### src/rtl/fifo_pkg.sv
// Shared FIFO constants and drain-side types.
// Imported by piso_shift16 and fifo_serial_drain.
package fifo_pkg;
  localparam int FIFO_WIDTH = 16;
  localparam int FIFO_DEPTH = 8;

  typedef logic [FIFO_WIDTH-1:0] word_t;

  typedef enum logic [1:0] {
    ST_IDLE,
    ST_SHIFT,
    ST_PARITY
  } drain_state_t;
endpackage

### src/rtl/piso_shift16.sv
// Parallel-load, MSB-first shift register with a down-counting bit index.
// Load wins over shift; cnt_zero flags the final data bit.
module piso_shift16
  import fifo_pkg::*;
#(
  parameter int WIDTH = FIFO_WIDTH
) (
  input  logic             clk,
  input  logic             rst,
  input  logic             load,
  input  logic             shift,
  input  logic [WIDTH-1:0] din,
  output logic             dout,
  output logic             cnt_zero
);
  localparam int CW = $clog2(WIDTH);

  logic [WIDTH-1:0] shreg;
  logic [CW-1:0]    bit_cnt;

  always_ff @(posedge clk) begin
    if (rst) begin
      shreg   <= '0;
      bit_cnt <= '0;
    end else if (load) begin
      shreg   <= din;
      bit_cnt <= CW'(WIDTH - 1);
    end else if (shift) begin
      shreg   <= {shreg[WIDTH-2:0], 1'b0};
      bit_cnt <= bit_cnt - 1'b1;
    end
  end

  assign dout     = shreg[WIDTH-1];
  assign cnt_zero = (bit_cnt == '0);
endmodule

### src/rtl/fifo_serial_drain.sv
// Pops FWFT FIFO words and serialises them MSB-first over valid/ready.
// Optional even-parity trailer bit: define FIFO_DRAIN_PARITY_EN.
module fifo_serial_drain
  import fifo_pkg::*;
#(
  parameter int WIDTH = FIFO_WIDTH,
  parameter int CNT_W = 16
) (
  input  logic             clk,
  input  logic             rst,
  input  logic             fifo_empty,
  input  logic [WIDTH-1:0] fifo_read_data,
  output logic             fifo_read_en,
  output logic             ser_data,
  output logic             ser_valid,
  input  logic             ser_ready,
  output logic             ser_last,
  output logic             busy,
  output logic [CNT_W-1:0] word_count
);
  drain_state_t state;

  logic hs;
  logic last_hs;
  logic frame_done;
  logic shift;
  logic dout;
  logic cnt_zero;

  assign ser_valid = (state != ST_IDLE);
  assign busy      = (state != ST_IDLE);
  assign hs        = ser_valid && ser_ready;
  assign last_hs   = (state == ST_SHIFT) && hs && cnt_zero;
  assign shift     = (state == ST_SHIFT) && hs && !cnt_zero;

`ifdef FIFO_DRAIN_PARITY_EN
  logic parity;

  assign frame_done = (state == ST_PARITY) && hs;
  assign ser_last   = (state == ST_PARITY);
  assign ser_data   = (state == ST_PARITY) ? parity
                    : (ser_valid && dout);

  always_ff @(posedge clk) begin
    if (rst) begin
      parity <= 1'b0;
    end else if (fifo_read_en) begin
      parity <= ^fifo_read_data;
    end
  end
`else
  assign frame_done = last_hs;
  assign ser_last   = (state == ST_SHIFT) && cnt_zero;
  assign ser_data   = ser_valid && dout;
`endif

  // Reload on the completing handshake so words run back-to-back.
  assign fifo_read_en = !fifo_empty &&
                        ((state == ST_IDLE) || frame_done);

  piso_shift16 #(
    .WIDTH (WIDTH)
  ) u_piso (
    .clk      (clk),
    .rst      (rst),
    .load     (fifo_read_en),
    .shift    (shift),
    .din      (fifo_read_data),
    .dout     (dout),
    .cnt_zero (cnt_zero)
  );

  always_ff @(posedge clk) begin
    if (rst) begin
      state      <= ST_IDLE;
      word_count <= '0;
    end else begin
      if (frame_done) begin
        word_count <= word_count + 1'b1;
      end
      unique case (state)
        ST_IDLE: begin
          if (!fifo_empty) state <= ST_SHIFT;
        end
        ST_SHIFT: begin
`ifdef FIFO_DRAIN_PARITY_EN
          if (last_hs) state <= ST_PARITY;
`else
          if (frame_done)
            state <= fifo_empty ? ST_IDLE : ST_SHIFT;
`endif
        end
        ST_PARITY: begin
`ifdef FIFO_DRAIN_PARITY_EN
          if (frame_done)
            state <= fifo_empty ? ST_IDLE : ST_SHIFT;
`else
          state <= ST_IDLE;
`endif
        end
        default: state <= ST_IDLE;
      endcase
    end
  end
endmodule

### config.mk
export PLATFORM = ihp-sg13g2
export DESIGN_NAME = fifo_serial_drain
export DESIGN_NICKNAME = d
export VERILOG_FILES = /design/src/rtl/fifo_pkg.sv /design/src/rtl/piso_shift16.sv /design/src/rtl/fifo_serial_drain.sv
export SDC_FILE = /design/constraint.sdc
export NUM_CORES = 1
export LEC_CHECK = 0
export CAP_MARGIN = 20
export CORE_ASPECT_RATIO = 2
export CORE_MARGIN = 20
export CORE_UTILIZATION = 45
export CTS_BUF_LIST = sg13g2_buf_16
export DETAILED_ROUTE_END_ITERATION = 7
export DONT_BUFFER_PORTS = 1
export HOLD_SLACK_MARGIN = 0.08
export SLEW_MARGIN = 40
export SYNTH_ARGS = -nofsm -noshare
export SYNTH_HDL_FRONTEND = slang
export SYNTH_SLANG_ARGS = --single-unit
### constraint.sdc
create_clock -name clk -period 1.35 [get_ports clk]
set_input_delay 0.405 -clock clk [delete_from_list [all_inputs] [get_ports clk]]
set_output_delay 0.405 -clock clk [all_outputs]
set_load 0.02 [all_outputs]
==> flow_summary.html, run 1 <==
<table>
<tr><th>Metric</th><th>Value</th></tr>
<tr><th colspan="2">Floorplanning</th></tr>
<tr><td>Std-Cell Rows</td><td>32</td></tr>
<tr><td>Initial cell density of the core</td><td>0.469</td></tr>
<tr><td>Die span in y</td><td>165 microns</td></tr>
<tr><td>Core Box Area</td><td>approximately 0.0075 sq mm</td></tr>
<tr><td>Number of I/O pins</td><td>41</td></tr>
<tr><td>Die X-Extent</td><td>between 100 and 150 microns</td></tr>
<tr><td>Number of tap cells inserted</td><td>0</td></tr>
<tr><td>Die Outline Area</td><td>about 0.017 sq mm</td></tr>
<tr><th colspan="2">Critical path</th></tr>
<tr><td>Sort of element at the end of the critical path</td><td>output port</td></tr>
<tr><td>Type of element launching the critical path</td><td>flop</td></tr>
<tr><td>Worst setup slack for register-to-register paths</td><td>70 ps</td></tr>
<tr><td>Worst-case reg-to-reg path depth</td><td>7</td></tr>
<tr><td>R2R Path Start</td><td>u_piso.bit_cnt[0]</td></tr>
<tr><td>Arrival time reported for the critical path endpoint</td><td>~880 ps</td></tr>
<tr><td>Largest driver fanout on the critical path</td><td>7</td></tr>
<tr><td>Reg2reg end</td><td>word_count[6]</td></tr>
<tr><td>Setup Crit Path Kind</td><td>reg -&gt; out</td></tr>
<tr><td>Data required time of the worst path</td><td>about 950 ps</td></tr>
<tr><th colspan="2">Global routing</th></tr>
<tr><td>Largest net degree at the start of global routing</td><td>40</td></tr>
<tr><td>Metal4 layer usage reported by global route</td><td>0</td></tr>
<tr><td>Initial antenna violation count</td><td>0</td></tr>
<tr><td>Metal3 capacity usage during global routing</td><td>0.0724</td></tr>
<tr><td>All-Layer GR Usage</td><td>0.0567</td></tr>
<tr><td>First-pass GRT wire length</td><td>10.1 mm</td></tr>
<tr><td>Vias in the first global route</td><td>approximately 1,500</td></tr>
<tr><td>Global-route layer with the greatest usage</td><td>Metal2</td></tr>
<tr><td>Metal2 Usage GRT</td><td>0.170</td></tr>
<tr><td>Global-route congestion overflow total</td><td>0</td></tr>
<tr><th colspan="2">Drt</th></tr>
<tr><td>Wire length per cell after detailed routing</td><td>approximately 23 microns</td></tr>
<tr><td>Detailed-routing iteration count for the pre-antenna-repair pass</td><td>4</td></tr>
<tr><td>Count of nets left with antenna violations after detail routing</td><td>0</td></tr>
<tr><td>Iter 0 DRT Violations</td><td>92</td></tr>
<tr><td>Wirelength, routed</td><td>6.55 mm</td></tr>
<tr><td>Residual DRC count</td><td>0</td></tr>
<tr><td>Number of vias per cell</td><td>approximately 5.7</td></tr>
<tr><td>Vias</td><td>1,605</td></tr>
<tr><th colspan="2">Logic synthesis</th></tr>
<tr><td>Post-synth cell types</td><td>29</td></tr>
<tr><td>Sequential element share of the synthesized area</td><td>0.512</td></tr>
<tr><td>Post-Synthesis Cells</td><td>~220</td></tr>
<tr><td>Area leader, netlist</td><td>sg13g2_dfrbpq_1</td></tr>
<tr><td>Prevailing post-synth register cell</td><td>sg13g2_dfrbpq_1</td></tr>
<tr><td>Number of synthesized register bits</td><td>37</td></tr>
<tr><td>Top cell types by occurrence after synthesis</td><td>sg13g2_nor2_1 (46), sg13g2_dfrbpq_1 (37), sg13g2_a21oi_1 (23)</td></tr>
<tr><td>Share of the synthesized area in the top cell type</td><td>0.512</td></tr>
<tr><td>Most used standard cell by instance count after synthesis</td><td>sg13g2_nor2_1</td></tr>
<tr><td>Combined area of all synthesized cells</td><td>around 0.0035 sq mm</td></tr>
<tr><td>Average size of a mapped cell</td><td>around 16 sq um</td></tr>
<tr><td>Synth warnings</td><td>1</td></tr>
<tr><td>Ranking of synthesized cells by area</td><td>sg13g2_dfrbpq_1 (51%), sg13g2_nor2_1 (9.4%), sg13g2_nor4_1 (6.1%)</td></tr>
<tr><th colspan="2">Hold path</th></tr>
<tr><td>Worst min-delay path startpoint</td><td>u_piso.shreg[5]</td></tr>
<tr><td>Worst hold path class</td><td>reg -&gt; reg</td></tr>
<tr><td>Number of stages on the worst hold path</td><td>2</td></tr>
<tr><td>Hold worst-path end</td><td>u_piso.shreg[5]</td></tr>
<tr><th colspan="2">Clock network</th></tr>
<tr><td>Clock latency at the later pin of the worst-skew pair</td><td>between 150 and 200 ps</td></tr>
<tr><td>Number of buffers added by the clock tree synthesis step</td><td>9</td></tr>
<tr><td>Clk buf depth</td><td>2</td></tr>
<tr><td>Clock tree from TritonCTS</td><td>done</td></tr>
<tr><td>Clock-pin slew on the worst setup and hold paths</td><td>~20 ps</td></tr>
<tr><td># H-tree levels</td><td>3</td></tr>
<tr><td>Quantity of hold-fixing buffers added after cts</td><td>0</td></tr>
<tr><td>Clock tree root buffer cell</td><td>sg13g2_buf_16</td></tr>
<tr><td>Number of sinks driven by the clock tree</td><td>37</td></tr>
<tr><th colspan="2">Placement</th></tr>
<tr><td>GP Congestion</td><td>between 0.4 and 0.5</td></tr>
<tr><td>HPWL after DPL</td><td>slightly below 5 mm</td></tr>
<tr><td>Minimum setup slack after placement</td><td>73.8 ps</td></tr>
<tr><td>I/O Buffers</td><td>0</td></tr>
<tr><th colspan="2">Status</th></tr>
<tr><td>Result of the run</td><td>finished, final reports clean</td></tr>
<tr><th colspan="2">Run</th></tr>
<tr><td>MaxCap Viol Count</td><td>0</td></tr>
<tr><th colspan="2">Timing</th></tr>
<tr><td>Slew HR</td><td>0.910</td></tr>
<tr><td>Final count of pins violating max slew</td><td>0</td></tr>
<tr><td>Part of the cycle the worst path needs</td><td>0.952</td></tr>
<tr><td>Measured slew at the worst slew-check pin</td><td>225 ps</td></tr>
<tr><td>Smallest setup slack after layout</td><td>64.8 ps</td></tr>
<tr><td>Unrepaired setup endpoints after global routing</td><td>false</td></tr>
<tr><td>Max-fanout violation count</td><td>0</td></tr>
<tr><td>Number of endpoints failing setup at the final stage</td><td>0</td></tr>
<tr><td>F_max</td><td>around 800 MHz</td></tr>
<tr><td>Total Negative Setup Slacks</td><td>0 ps</td></tr>
<tr><td>Fin. Hold Viols</td><td>0</td></tr>
<tr><td>Worst Skew</td><td>between 1.5 and 2 ps</td></tr>
<tr><td>Min cycle time layout</td><td>approximately 1300 ps</td></tr>
<tr><th colspan="2">Power and ir drop</th></tr>
<tr><td>Worst IR drop on VDD</td><td>roughly 8.7 mV</td></tr>
<tr><td>Leakage dissipation</td><td>approximately 0.22 uW</td></tr>
<tr><td>Total power per unit cell area</td><td>approximately 710 mW/mm^2</td></tr>
<tr><th colspan="2">Layout</th></tr>
<tr><td>Fraction of final layout cells with drive strength greater than 1</td><td>0.0739</td></tr>
<tr><td>Ant diodes</td><td>0</td></tr>
<tr><td>Layout overhead on the synthesized area</td><td>23.6%</td></tr>
<tr><td>Number of nets in the finished design</td><td>about 300</td></tr>
<tr><td>Number of filler instances in the final layout</td><td>about 420</td></tr>
</table>
flip-flops by register name, summed over array words and instances, names as in the netlist:
name	count
u_piso.shreg	16
u_piso.bit_cnt	4
word_count	16
state	1
worst max-delay path: stages, from the launching register on:
cell and delay [ps]:
sg13g2_dfrbpq_1 200, sg13g2_or4_1 320, sg13g2_nor2_2 90, sg13g2_buf_2 110
cell usage in the layout (no fill, tap or decap), types with 9 or more instances in the layout:
cell type	Yosys	routed
sg13g2_a21oi_1	23	23
sg13g2_buf_1	6	28
sg13g2_buf_16	0	9
sg13g2_dfrbpq_1	37	36
sg13g2_inv_1	9	10
sg13g2_nor2_1	46	45
sg13g2_nor4_1	20	20
sg13g2_tiehi	1	37
sg13g2_xnor2_1	9	9
cell type report:
class	count	area (sq um)	area share
timing repair buffer	33	278	0.0634
sequential	37	1810	0.414
clock inverter	3	16.3	0.00373
multi-input combinational	156	1540	0.352
tie	37	269	0.0613
inverter	9	52.6	0.0120
clock buffer	9	408	0.0932
power by group:
part / total, uW / switching, uW / internal (uW)
Sequential: 1600 / 29.5 / 1570
Combinational: 201 / 117 / 84.2
Clock: 1330 / 360 / 973
logic make-up (layout without fill, tap and decap cells):
group	after synthesis	in the layout	share of synthesized area
xor gates and xnor gates	13	13	0.0533
buffers and inverters	23	54	0.0538
muxes	3	3	0.0154
DFF	37	37	0.512
AOI/OAI and AO/OA	34	34	0.0912
and+or+nand+nor	106	106	0.273
other	1	37	0.00205
what timing repair did:
item / in CTS / in global routing
setup buffers: 0 / 4
gates resized for setup: 0 / 5
setup endpoints to repair: 1 / 6
pin swaps: 1 / 4
metrics by stage:
step	hold slack [ps]	std cells	cell area, sq um	util	power, uW
finish	284	284	4380	0.580	3130
global route	295	284	4380	0.580	3220
CTS	289	280	4330	0.574	3140
detailed placement	283	268	3910	0.518	1800
global placement	277	268	3910	0.518	1790
floorplan	265	253	3800	-	1750
metal layers:
layer | wire length (microns) | share of wire
Metal5 | 0 | 0
Metal2 | 4050 | 0.62
Metal4 | 99 | 0.015
Metal3 | 2400 | 0.37
how the worst max path moves through the flow:
| stage | start | slack [ps] | end |
|---|---|---|---|
| after global routing | u_piso.bit_cnt[0] | 8 | fifo_read_en |
| after CTS | u_piso.bit_cnt[0] | 5 | ser_last |
| after floorplan | ser_ready | 10 | fifo_read_en |
| after detailed placement | u_piso.bit_cnt[0] | 70 | word_count[14] |
| final | u_piso.bit_cnt[0] | 60 | ser_last |
| after global placement | ser_ready | 100 | word_count[12] |
Note: power is estimated with default switching activity, not from simulation.
==> run 2, diff against run 1 <==
Settings changed: MAX_ROUTING_LAYER from default to Metal4.
==> run 2 against run 1 <==
  * Via count decreased by 0.37%
  * Sequential power is essentially flat
  * Die area did not move
  * Design area stayed put
  * Count of clock-buffer cells in the layout is the same
  * Clock skew barely moved
  * Cell count is the same
  * Register-to-register slack barely moved
  * Flip-flop and latch count did not move
  * Largest cell class unchanged
==> flow_summary.html, run 2 (same netlist as run 1, synthesis figures left out) <==
<table>
<tr><th>Metric</th><th>Value</th></tr>
<tr><th colspan="2">Placement</th></tr>
<tr><td>HPWL after DPL</td><td>4.97 mm</td></tr>
<tr><td>Number of placed instances with taps included</td><td>268</td></tr>
<tr><td>GP Congestion</td><td>between 0.6 and 0.7</td></tr>
<tr><td>I/O Buffers</td><td>0</td></tr>
<tr><th colspan="2">Drt</th></tr>
<tr><td>Residual DRC count</td><td>0</td></tr>
<tr><td>Routed length on Metal4</td><td>between 150 and 200 microns</td></tr>
<tr><td>Number of vias per cell</td><td>5.63</td></tr>
<tr><td>Detailed-routing iteration count for the pre-antenna-repair pass</td><td>4</td></tr>
<tr><td>Vias</td><td>approximately 1,600</td></tr>
<tr><td>Iter 0 DRT Violations</td><td>roughly 110</td></tr>
<tr><td>Wire length per cell after detailed routing</td><td>between 20 and 25 microns</td></tr>
<tr><td>Routed length on Metal2</td><td>~4.0 mm</td></tr>
<tr><td>Total length of routed Metal3 wires</td><td>2.41 mm</td></tr>
<tr><td>Count of nets left with antenna violations after detail routing</td><td>0</td></tr>
<tr><td>Wirelength, routed</td><td>6.54 mm</td></tr>
<tr><th colspan="2">Power and ir drop</th></tr>
<tr><td>Total power per unit cell area</td><td>between 700 and 800 mW/mm^2</td></tr>
<tr><td>Leakage dissipation</td><td>around 0.22 uW</td></tr>
<tr><td>Worst IR drop on VDD</td><td>8.70 mV</td></tr>
<tr><th colspan="2">Critical path</th></tr>
<tr><td>Arrival time reported for the critical path endpoint</td><td>between 800 and 900 ps</td></tr>
<tr><td>Count of buffering cells on the critical path with inverters included</td><td>1</td></tr>
<tr><td>Setup Crit Path Kind</td><td>reg -&gt; out</td></tr>
<tr><td>Sort of element at the end of the critical path</td><td>output port</td></tr>
<tr><td>R2R Path Start</td><td>u_piso.bit_cnt[0]</td></tr>
<tr><td>Kind of cell with the highest combined delay on the critical path</td><td>simple AND/OR/NAND/NOR gates</td></tr>
<tr><td>Number of stages on the worst setup path</td><td>3</td></tr>
<tr><td>Cell chain of the critical path</td><td>or4_1 -&gt; nor2_2 -&gt; buf_2</td></tr>
<tr><td>Type of element launching the critical path</td><td>flop</td></tr>
<tr><td>Slowest cell on the critical path</td><td>sg13g2_or4_1</td></tr>
<tr><td>Reg2reg end</td><td>word_count[6]</td></tr>
<tr><td>Data required time of the worst path</td><td>950 ps</td></tr>
<tr><td>Largest driver fanout on the critical path</td><td>7</td></tr>
<tr><td>Worst setup slack for register-to-register paths</td><td>~70 ps</td></tr>
<tr><td>CP max stage delay</td><td>between 300 and 400 ps</td></tr>
<tr><td>Worst-case reg-to-reg path depth</td><td>7</td></tr>
<tr><th colspan="2">Global routing</th></tr>
<tr><td>Initial antenna violation count</td><td>0</td></tr>
<tr><td>Global-route congestion overflow total</td><td>0</td></tr>
<tr><td>All-Layer GR Usage</td><td>0.0798</td></tr>
<tr><td>First-pass GRT wire length</td><td>between 10 and 15 mm</td></tr>
<tr><td>Vias in the first global route</td><td>1,506</td></tr>
<tr><td>Largest net degree at the start of global routing</td><td>40</td></tr>
<tr><th colspan="2">Floorplanning</th></tr>
<tr><td>Die Outline Area</td><td>approximately 0.017 sq mm</td></tr>
<tr><td>Number of I/O pins</td><td>between 40 and 50</td></tr>
<tr><td>Die span in y</td><td>about 170 microns</td></tr>
<tr><td>Initial cell density of the core</td><td>0.469</td></tr>
<tr><td>Core Box Area</td><td>between 0.007 and 0.008 sq mm</td></tr>
<tr><td>Number of tap cells inserted</td><td>0</td></tr>
<tr><td>Std-Cell Rows</td><td>32</td></tr>
<tr><td>Die X-Extent</td><td>between 100 and 150 microns</td></tr>
<tr><th colspan="2">Timing</th></tr>
<tr><td>Measured slew at the worst slew-check pin</td><td>222 ps</td></tr>
<tr><td>Final count of pins violating max slew</td><td>0</td></tr>
<tr><td>Number of endpoints failing setup at the final stage</td><td>0</td></tr>
<tr><td>Worst Skew</td><td>around 1.5 ps</td></tr>
<tr><td>Part of the cycle the worst path needs</td><td>0.953</td></tr>
<tr><td>Slew HR</td><td>0.911</td></tr>
<tr><td>Total Negative Setup Slacks</td><td>0 ps</td></tr>
<tr><td>Unrepaired setup endpoints after global routing</td><td>false</td></tr>
<tr><td>Max-fanout violation count</td><td>0</td></tr>
<tr><td>F_max</td><td>slightly below 800 MHz</td></tr>
<tr><td>Min cycle time layout</td><td>1290 ps</td></tr>
<tr><td>Fin. Hold Viols</td><td>0</td></tr>
<tr><th colspan="2">Hold path</th></tr>
<tr><td>Hold worst-path end</td><td>u_piso.shreg[6]</td></tr>
<tr><td>Worst hold path class</td><td>reg -&gt; reg</td></tr>
<tr><td>Worst min-delay path startpoint</td><td>u_piso.shreg[6]</td></tr>
<tr><td>Number of stages on the worst hold path</td><td>2</td></tr>
<tr><th colspan="2">Run</th></tr>
<tr><td>MaxCap Viol Count</td><td>0</td></tr>
<tr><th colspan="2">Layout</th></tr>
<tr><td>Most frequent cells in the layout</td><td>sg13g2_nor2_1 (45), sg13g2_tiehi (37), sg13g2_dfrbpq_1 (36)</td></tr>
<tr><td>Most common cell after layout, fill and taps aside</td><td>sg13g2_nor2_1</td></tr>
<tr><td>Fraction of final layout cells with drive strength greater than 1</td><td>0.0739</td></tr>
<tr><td>Ant diodes</td><td>0</td></tr>
<tr><td>Number of nets in the finished design</td><td>between 300 and 400</td></tr>
<tr><td>Finished Layout Cells</td><td>around 280</td></tr>
<tr><td>Layout overhead on the synthesized area</td><td>23.6%</td></tr>
<tr><td>Number of filler instances in the final layout</td><td>roughly 420</td></tr>
<tr><td>Largest registers</td><td>u_piso.shreg: 16 flops, word_count: 16 flops, u_piso.bit_cnt: 4 flops</td></tr>
<tr><th colspan="2">Clock network</th></tr>
<tr><td>Clock tree from TritonCTS</td><td>done</td></tr>
<tr><td>Number of sinks driven by the clock tree</td><td>37</td></tr>
<tr><td>Clock-pin slew on the worst setup and hold paths</td><td>approximately 20 ps</td></tr>
<tr><td>Number of buffers added by the clock tree synthesis step</td><td>9</td></tr>
<tr><td>Clk buf depth</td><td>2</td></tr>
<tr><td># H-tree levels</td><td>3</td></tr>
<tr><td>Clock latency at the later pin of the worst-skew pair</td><td>roughly 160 ps</td></tr>
<tr><td>Quantity of hold-fixing buffers added after cts</td><td>0</td></tr>
<tr><td>Clock tree root buffer cell</td><td>sg13g2_buf_16</td></tr>
<tr><th colspan="2">Status</th></tr>
<tr><td>Result of the run</td><td>finished, final reports clean</td></tr>
</table>
-- run 2: cell counts in the layout (fill, tap and decap cells not counted) --
Identical to the previous run, type by type.
-- run 2: through the flow --
| stage | setup slack (ps) | instance area, sq um | util | hold slack (ps) | total power (uW) |
|---|---|---|---|---|---|
| after floorplan | 14.8 | 3800 | - | 265 | 1750 |
| after global placement | 96.0 | 3910 | 0.518 | 277 | 1790 |
| after detailed placement | 73.8 | 3910 | 0.518 | 283 | 1800 |
| after CTS | 4.85 | 4330 | 0.574 | 289 | 3140 |
| after global routing | 7.98 | 4380 | 0.580 | 294 | 3220 |
| final | 63.5 | 4380 | 0.580 | 285 | 3130 |
-- run 2: report_power, final --
group	internal (uW)	total, uW	switching (uW)
Clock	973	1330	360
Combinational	84.1	200	116
Sequential	1570	1600	29.4
Total	2620	3130	506
-- run 2: metal layers --
layer | global-route usage | up-vias | share of wire
Metal5 | - | - | 0
Metal4 | 0 | 0 | 0.026
Metal3 | 0.0726 | 33 | 0.37
Metal2 | 0.170 | 684 | 0.60
Metal1 | - | 882 | -
-- run 2: layout make-up --
class / instances / area (sq um) / share of cell area
clock inverter: 3 / 16.3 / 0.00373
tie: 37 / 269 / 0.0613
inverter: 9 / 52.6 / 0.0120
clock buffer: 9 / 408 / 0.0932
sequential: 37 / 1810 / 0.414
timing repair buffer: 33 / 278 / 0.0634
multi-input combinational: 156 / 1540 / 0.352
-- run 2: what timing repair did --
item,CTS,global route
endpoints found under the setup margin,1,6
gates resized for setup,0,5
setup buffers,0,4
pin swaps,1,4
endpoints found under the hold margin,0,0
-- run 2: worst max path at each step --
stage                 startpoint        endpoint  slack, ps
6_report       u_piso.bit_cnt[0]        ser_last         60
5_1_grt        u_piso.bit_cnt[0]    fifo_read_en          8
4_1_cts        u_piso.bit_cnt[0]        ser_last          5
3_5_place_dp   u_piso.bit_cnt[0]  word_count[14]         70
3_3_place_gp           ser_ready  word_count[12]        100
2_1_floorplan          ser_ready    fifo_read_en         10
-- run 2: worst min-delay path: stages (launching register included) --
cell and delay, ps:
sg13g2_dfrbpq_1 170, sg13g2_a21oi_1 40, sg13g2_nor4_1 30
==> run 3, diff against run 2 <==
==> constraint.sdc (replaced) <==
create_clock -name clk -period 1.35 [get_ports clk]
set_input_delay 0.0675 -clock clk [delete_from_list [all_inputs] [get_ports clk]]
set_output_delay 0.0675 -clock clk [all_outputs]
set_load 0.02 [all_outputs]
==> run 3 against run 2 <==
  * Routed wire length increased by 8.1%
  * Flip-flop and latch count unchanged
  * Design area increased by 7.7%
  * Global-route usage increased by 0.49 points
  * Clock power about the same
  * Sequential power about the same
  * First-iteration DRC count decreased by 6.5%
  * Die area unchanged
  * Via count increased by 9.8%
  * Largest power group unchanged
==> flow_summary.html, run 3 (same netlist as run 1, synthesis figures left out) <==
<table>
<tr><th>Metric</th><th>Value</th></tr>
<tr><th colspan="2">Drt</th></tr>
<tr><td>Routed length on Metal2</td><td>around 4.3 mm</td></tr>
<tr><td>Routed length on Metal4</td><td>around 190 microns</td></tr>
<tr><td>Vias</td><td>around 1,800</td></tr>
<tr><td>Wirelength, routed</td><td>a little over 7 mm</td></tr>
<tr><td>Number of vias per cell</td><td>approximately 5.7</td></tr>
<tr><td>Wire length per cell after detailed routing</td><td>~23 microns</td></tr>
<tr><td>Total length of routed Metal3 wires</td><td>roughly 2.6 mm</td></tr>
<tr><td>Iter 0 DRT Violations</td><td>100</td></tr>
<tr><td>Residual DRC count</td><td>0</td></tr>
<tr><td>Detailed-routing iteration count for the pre-antenna-repair pass</td><td>4</td></tr>
<tr><td>Count of nets left with antenna violations after detail routing</td><td>0</td></tr>
<tr><th colspan="2">Power and ir drop</th></tr>
<tr><td>Power after layout</td><td>between 3000 and 4000 uW</td></tr>
<tr><td>Worst IR drop on VDD</td><td>7.30 mV</td></tr>
<tr><td>Total power per unit cell area</td><td>~680 mW/mm^2</td></tr>
<tr><td>Leakage dissipation</td><td>approximately 0.2 uW</td></tr>
<tr><th colspan="2">Timing</th></tr>
<tr><td>Unrepaired setup endpoints after global routing</td><td>false</td></tr>
<tr><td>Smallest setup slack after layout</td><td>78.3 ps</td></tr>
<tr><td>Max-fanout violation count</td><td>0</td></tr>
<tr><td>Final count of pins violating max slew</td><td>0</td></tr>
<tr><td>Number of endpoints failing setup at the final stage</td><td>0</td></tr>
<tr><td>Part of the cycle the worst path needs</td><td>0.942</td></tr>
<tr><td>Min cycle time layout</td><td>roughly 1300 ps</td></tr>
<tr><td>Fin. Hold Viols</td><td>0</td></tr>
<tr><td>F_max</td><td>around 800 MHz</td></tr>
<tr><td>Total Negative Setup Slacks</td><td>0 ps</td></tr>
<tr><td>Measured slew at the worst slew-check pin</td><td>between 200 and 300 ps</td></tr>
<tr><td>Slew HR</td><td>0.895</td></tr>
<tr><td>Worst Skew</td><td>roughly 6.1 ps</td></tr>
<tr><th colspan="2">Layout</th></tr>
<tr><td>Most common cell after layout, fill and taps aside</td><td>sg13g2_nor2_1</td></tr>
<tr><td>Area of combinational cells with multiple inputs</td><td>0.00154 sq mm</td></tr>
<tr><td>Largest registers</td><td>u_piso.shreg: 16 flops, word_count: 16 flops, u_piso.bit_cnt: 4 flops</td></tr>
<tr><td>Number of nets in the finished design</td><td>~330</td></tr>
<tr><td>Layout overhead on the synthesized area</td><td>33.1%</td></tr>
<tr><td>Ant diodes</td><td>0</td></tr>
<tr><td>Summed area of non-filler cells in the final layout</td><td>0.00471 sq mm</td></tr>
<tr><td>Fraction of final layout cells with drive strength greater than 1</td><td>0.0550</td></tr>
<tr><td>Most frequent cells in the layout</td><td>sg13g2_nor2_1 (46), sg13g2_dfrbpq_1 (37), sg13g2_tiehi (37)</td></tr>
<tr><td>Sequential cell area</td><td>~0.0018 sq mm</td></tr>
<tr><td>Number of filler instances in the final layout</td><td>around 400</td></tr>
<tr><th colspan="2">Global routing</th></tr>
<tr><td>Vias in the first global route</td><td>~1,700</td></tr>
<tr><td>Initial antenna violation count</td><td>0</td></tr>
<tr><td>Largest net degree at the start of global routing</td><td>37</td></tr>
<tr><td>First-pass GRT wire length</td><td>~11 mm</td></tr>
<tr><td>All-Layer GR Usage</td><td>0.0847</td></tr>
<tr><td>Global-route congestion overflow total</td><td>0</td></tr>
<tr><th colspan="2">Critical path</th></tr>
<tr><td>Worst-case reg-to-reg path depth</td><td>5</td></tr>
<tr><td>Type of element launching the critical path</td><td>flop</td></tr>
<tr><td>Data required time of the worst path</td><td>about 1400 ps</td></tr>
<tr><td>Arrival time reported for the critical path endpoint</td><td>roughly 1300 ps</td></tr>
<tr><td>R2R Path Start</td><td>u_piso.bit_cnt[0]</td></tr>
<tr><td>CP max stage delay</td><td>about 270 ps</td></tr>
<tr><td>Worst setup slack for register-to-register paths</td><td>between 70 and 80 ps</td></tr>
<tr><td>Count of buffering cells on the critical path with inverters included</td><td>1</td></tr>
<tr><td>Kind of cell with the highest combined delay on the critical path</td><td>simple AND/OR/NAND/NOR gates</td></tr>
<tr><td>Largest driver fanout on the critical path</td><td>7</td></tr>
<tr><td>Reg2reg end</td><td>word_count[9]</td></tr>
<tr><td>Setup Crit Path Kind</td><td>reg -&gt; reg</td></tr>
<tr><td>Cell chain of the critical path</td><td>or4_1 -&gt; buf_1 -&gt; nor4_1 -&gt; nand2_1 -&gt; mux2_1</td></tr>
<tr><td>Slowest cell on the critical path</td><td>sg13g2_nor4_1</td></tr>
<tr><td>Sort of element at the end of the critical path</td><td>flop</td></tr>
<tr><th colspan="2">Clock network</th></tr>
<tr><td>Number of sinks driven by the clock tree</td><td>37</td></tr>
<tr><td>Clock-pin slew on the worst setup and hold paths</td><td>approximately 20 ps</td></tr>
<tr><td>Clk buf depth</td><td>2</td></tr>
<tr><td># H-tree levels</td><td>3</td></tr>
<tr><td>Clock tree from TritonCTS</td><td>done</td></tr>
<tr><td>Clock tree root buffer cell</td><td>sg13g2_buf_16</td></tr>
<tr><td>Clock latency at the later pin of the worst-skew pair</td><td>160 ps</td></tr>
<tr><td>Number of buffers added by the clock tree synthesis step</td><td>9</td></tr>
<tr><th colspan="2">Placement</th></tr>
<tr><td>HPWL after DPL</td><td>roughly 5 mm</td></tr>
<tr><td>Minimum setup slack after placement</td><td>51.5 ps</td></tr>
<tr><td>GP Congestion</td><td>roughly 0.6</td></tr>
<tr><td>I/O Buffers</td><td>0</td></tr>
<tr><td>Post-Place Cell Area</td><td>roughly 0.004 sq mm</td></tr>
<tr><th colspan="2">Hold path</th></tr>
<tr><td>Worst min-delay path startpoint</td><td>fifo_read_data[12]</td></tr>
<tr><td>Number of stages on the worst hold path</td><td>3</td></tr>
<tr><td>Worst hold path class</td><td>in -&gt; reg</td></tr>
<tr><td>Hold worst-path end</td><td>u_piso.shreg[12]</td></tr>
<tr><th colspan="2">Floorplanning</th></tr>
<tr><td>Std-Cell Rows</td><td>32</td></tr>
<tr><td>Core Box Area</td><td>roughly 0.0075 sq mm</td></tr>
<tr><td>Die Outline Area</td><td>0.0170 sq mm</td></tr>
<tr><td>Number of I/O pins</td><td>between 40 and 50</td></tr>
<tr><td>Initial cell density of the core</td><td>0.469</td></tr>
<tr><td>Die X-Extent</td><td>103 microns</td></tr>
<tr><td>Die span in y</td><td>approximately 170 microns</td></tr>
<tr><td>Number of tap cells inserted</td><td>0</td></tr>
<tr><th colspan="2">Status</th></tr>
<tr><td>Result of the run</td><td>finished, final reports clean</td></tr>
<tr><th colspan="2">Run</th></tr>
<tr><td>MaxCap Viol Count</td><td>0</td></tr>
</table>
run 3: how the worst max path moves through the flow:
stage                      start        endpoint  slack [ps]  depth (start not counted)
3_3_place_gp            state[0]  word_count[11]          60                          5
4_1_cts                 state[0]  word_count[14]          20                          5
6_report       u_piso.bit_cnt[0]   word_count[9]          80                          5
3_5_place_dp            state[0]  word_count[14]          50                          5
5_1_grt        u_piso.bit_cnt[0]   word_count[9]           7                          5
2_1_floorplan  u_piso.bit_cnt[0]  word_count[15]         170                          6
run 3: final cells by class:
cell class	count	area share
inverters	9	0.0104
repair buffers	58	0.132
flip-flops and latches	37	0.385
tie cells	37	0.0570
clock inverters	3	0.00346
multi-input cells	156	0.326
clock buffers	9	0.0866
run 3: metal layers:
layer   up-vias  track usage  part of all wire
Metal1      933            -                 -
Metal2      780        0.184              0.60
Metal3       43       0.0743              0.37
Metal4        0            0             0.027
Metal5        -            -                 0
run 3: power breakdown:
part	internal (uW)	switching (uW)
sequential	1570	33.2
combinational	111	132
clock	973	369
run 3: worst min-delay path: cells and delay by family:
kind | cells | cell delay [ps]
compound gates | 1 | 50
buf+inv | 1 | 30
simple gates | 1 | 70
run 3: timing repair:
item,CTS,global route
resized for setup,0,3
hold buffers,18,0
endpoints found under the hold margin,36,0
endpoints found under the setup margin,0,16
setup buffers,0,6
run 3: per-stage QoR:
step                utilization  std cells  hold slack, ps
global route              0.625        309            97.0
CTS                       0.610        298            88.0
floorplan                     -        253             159
finish                    0.625        309            94.5
global placement          0.515        268             140
detailed placement        0.515        268             139
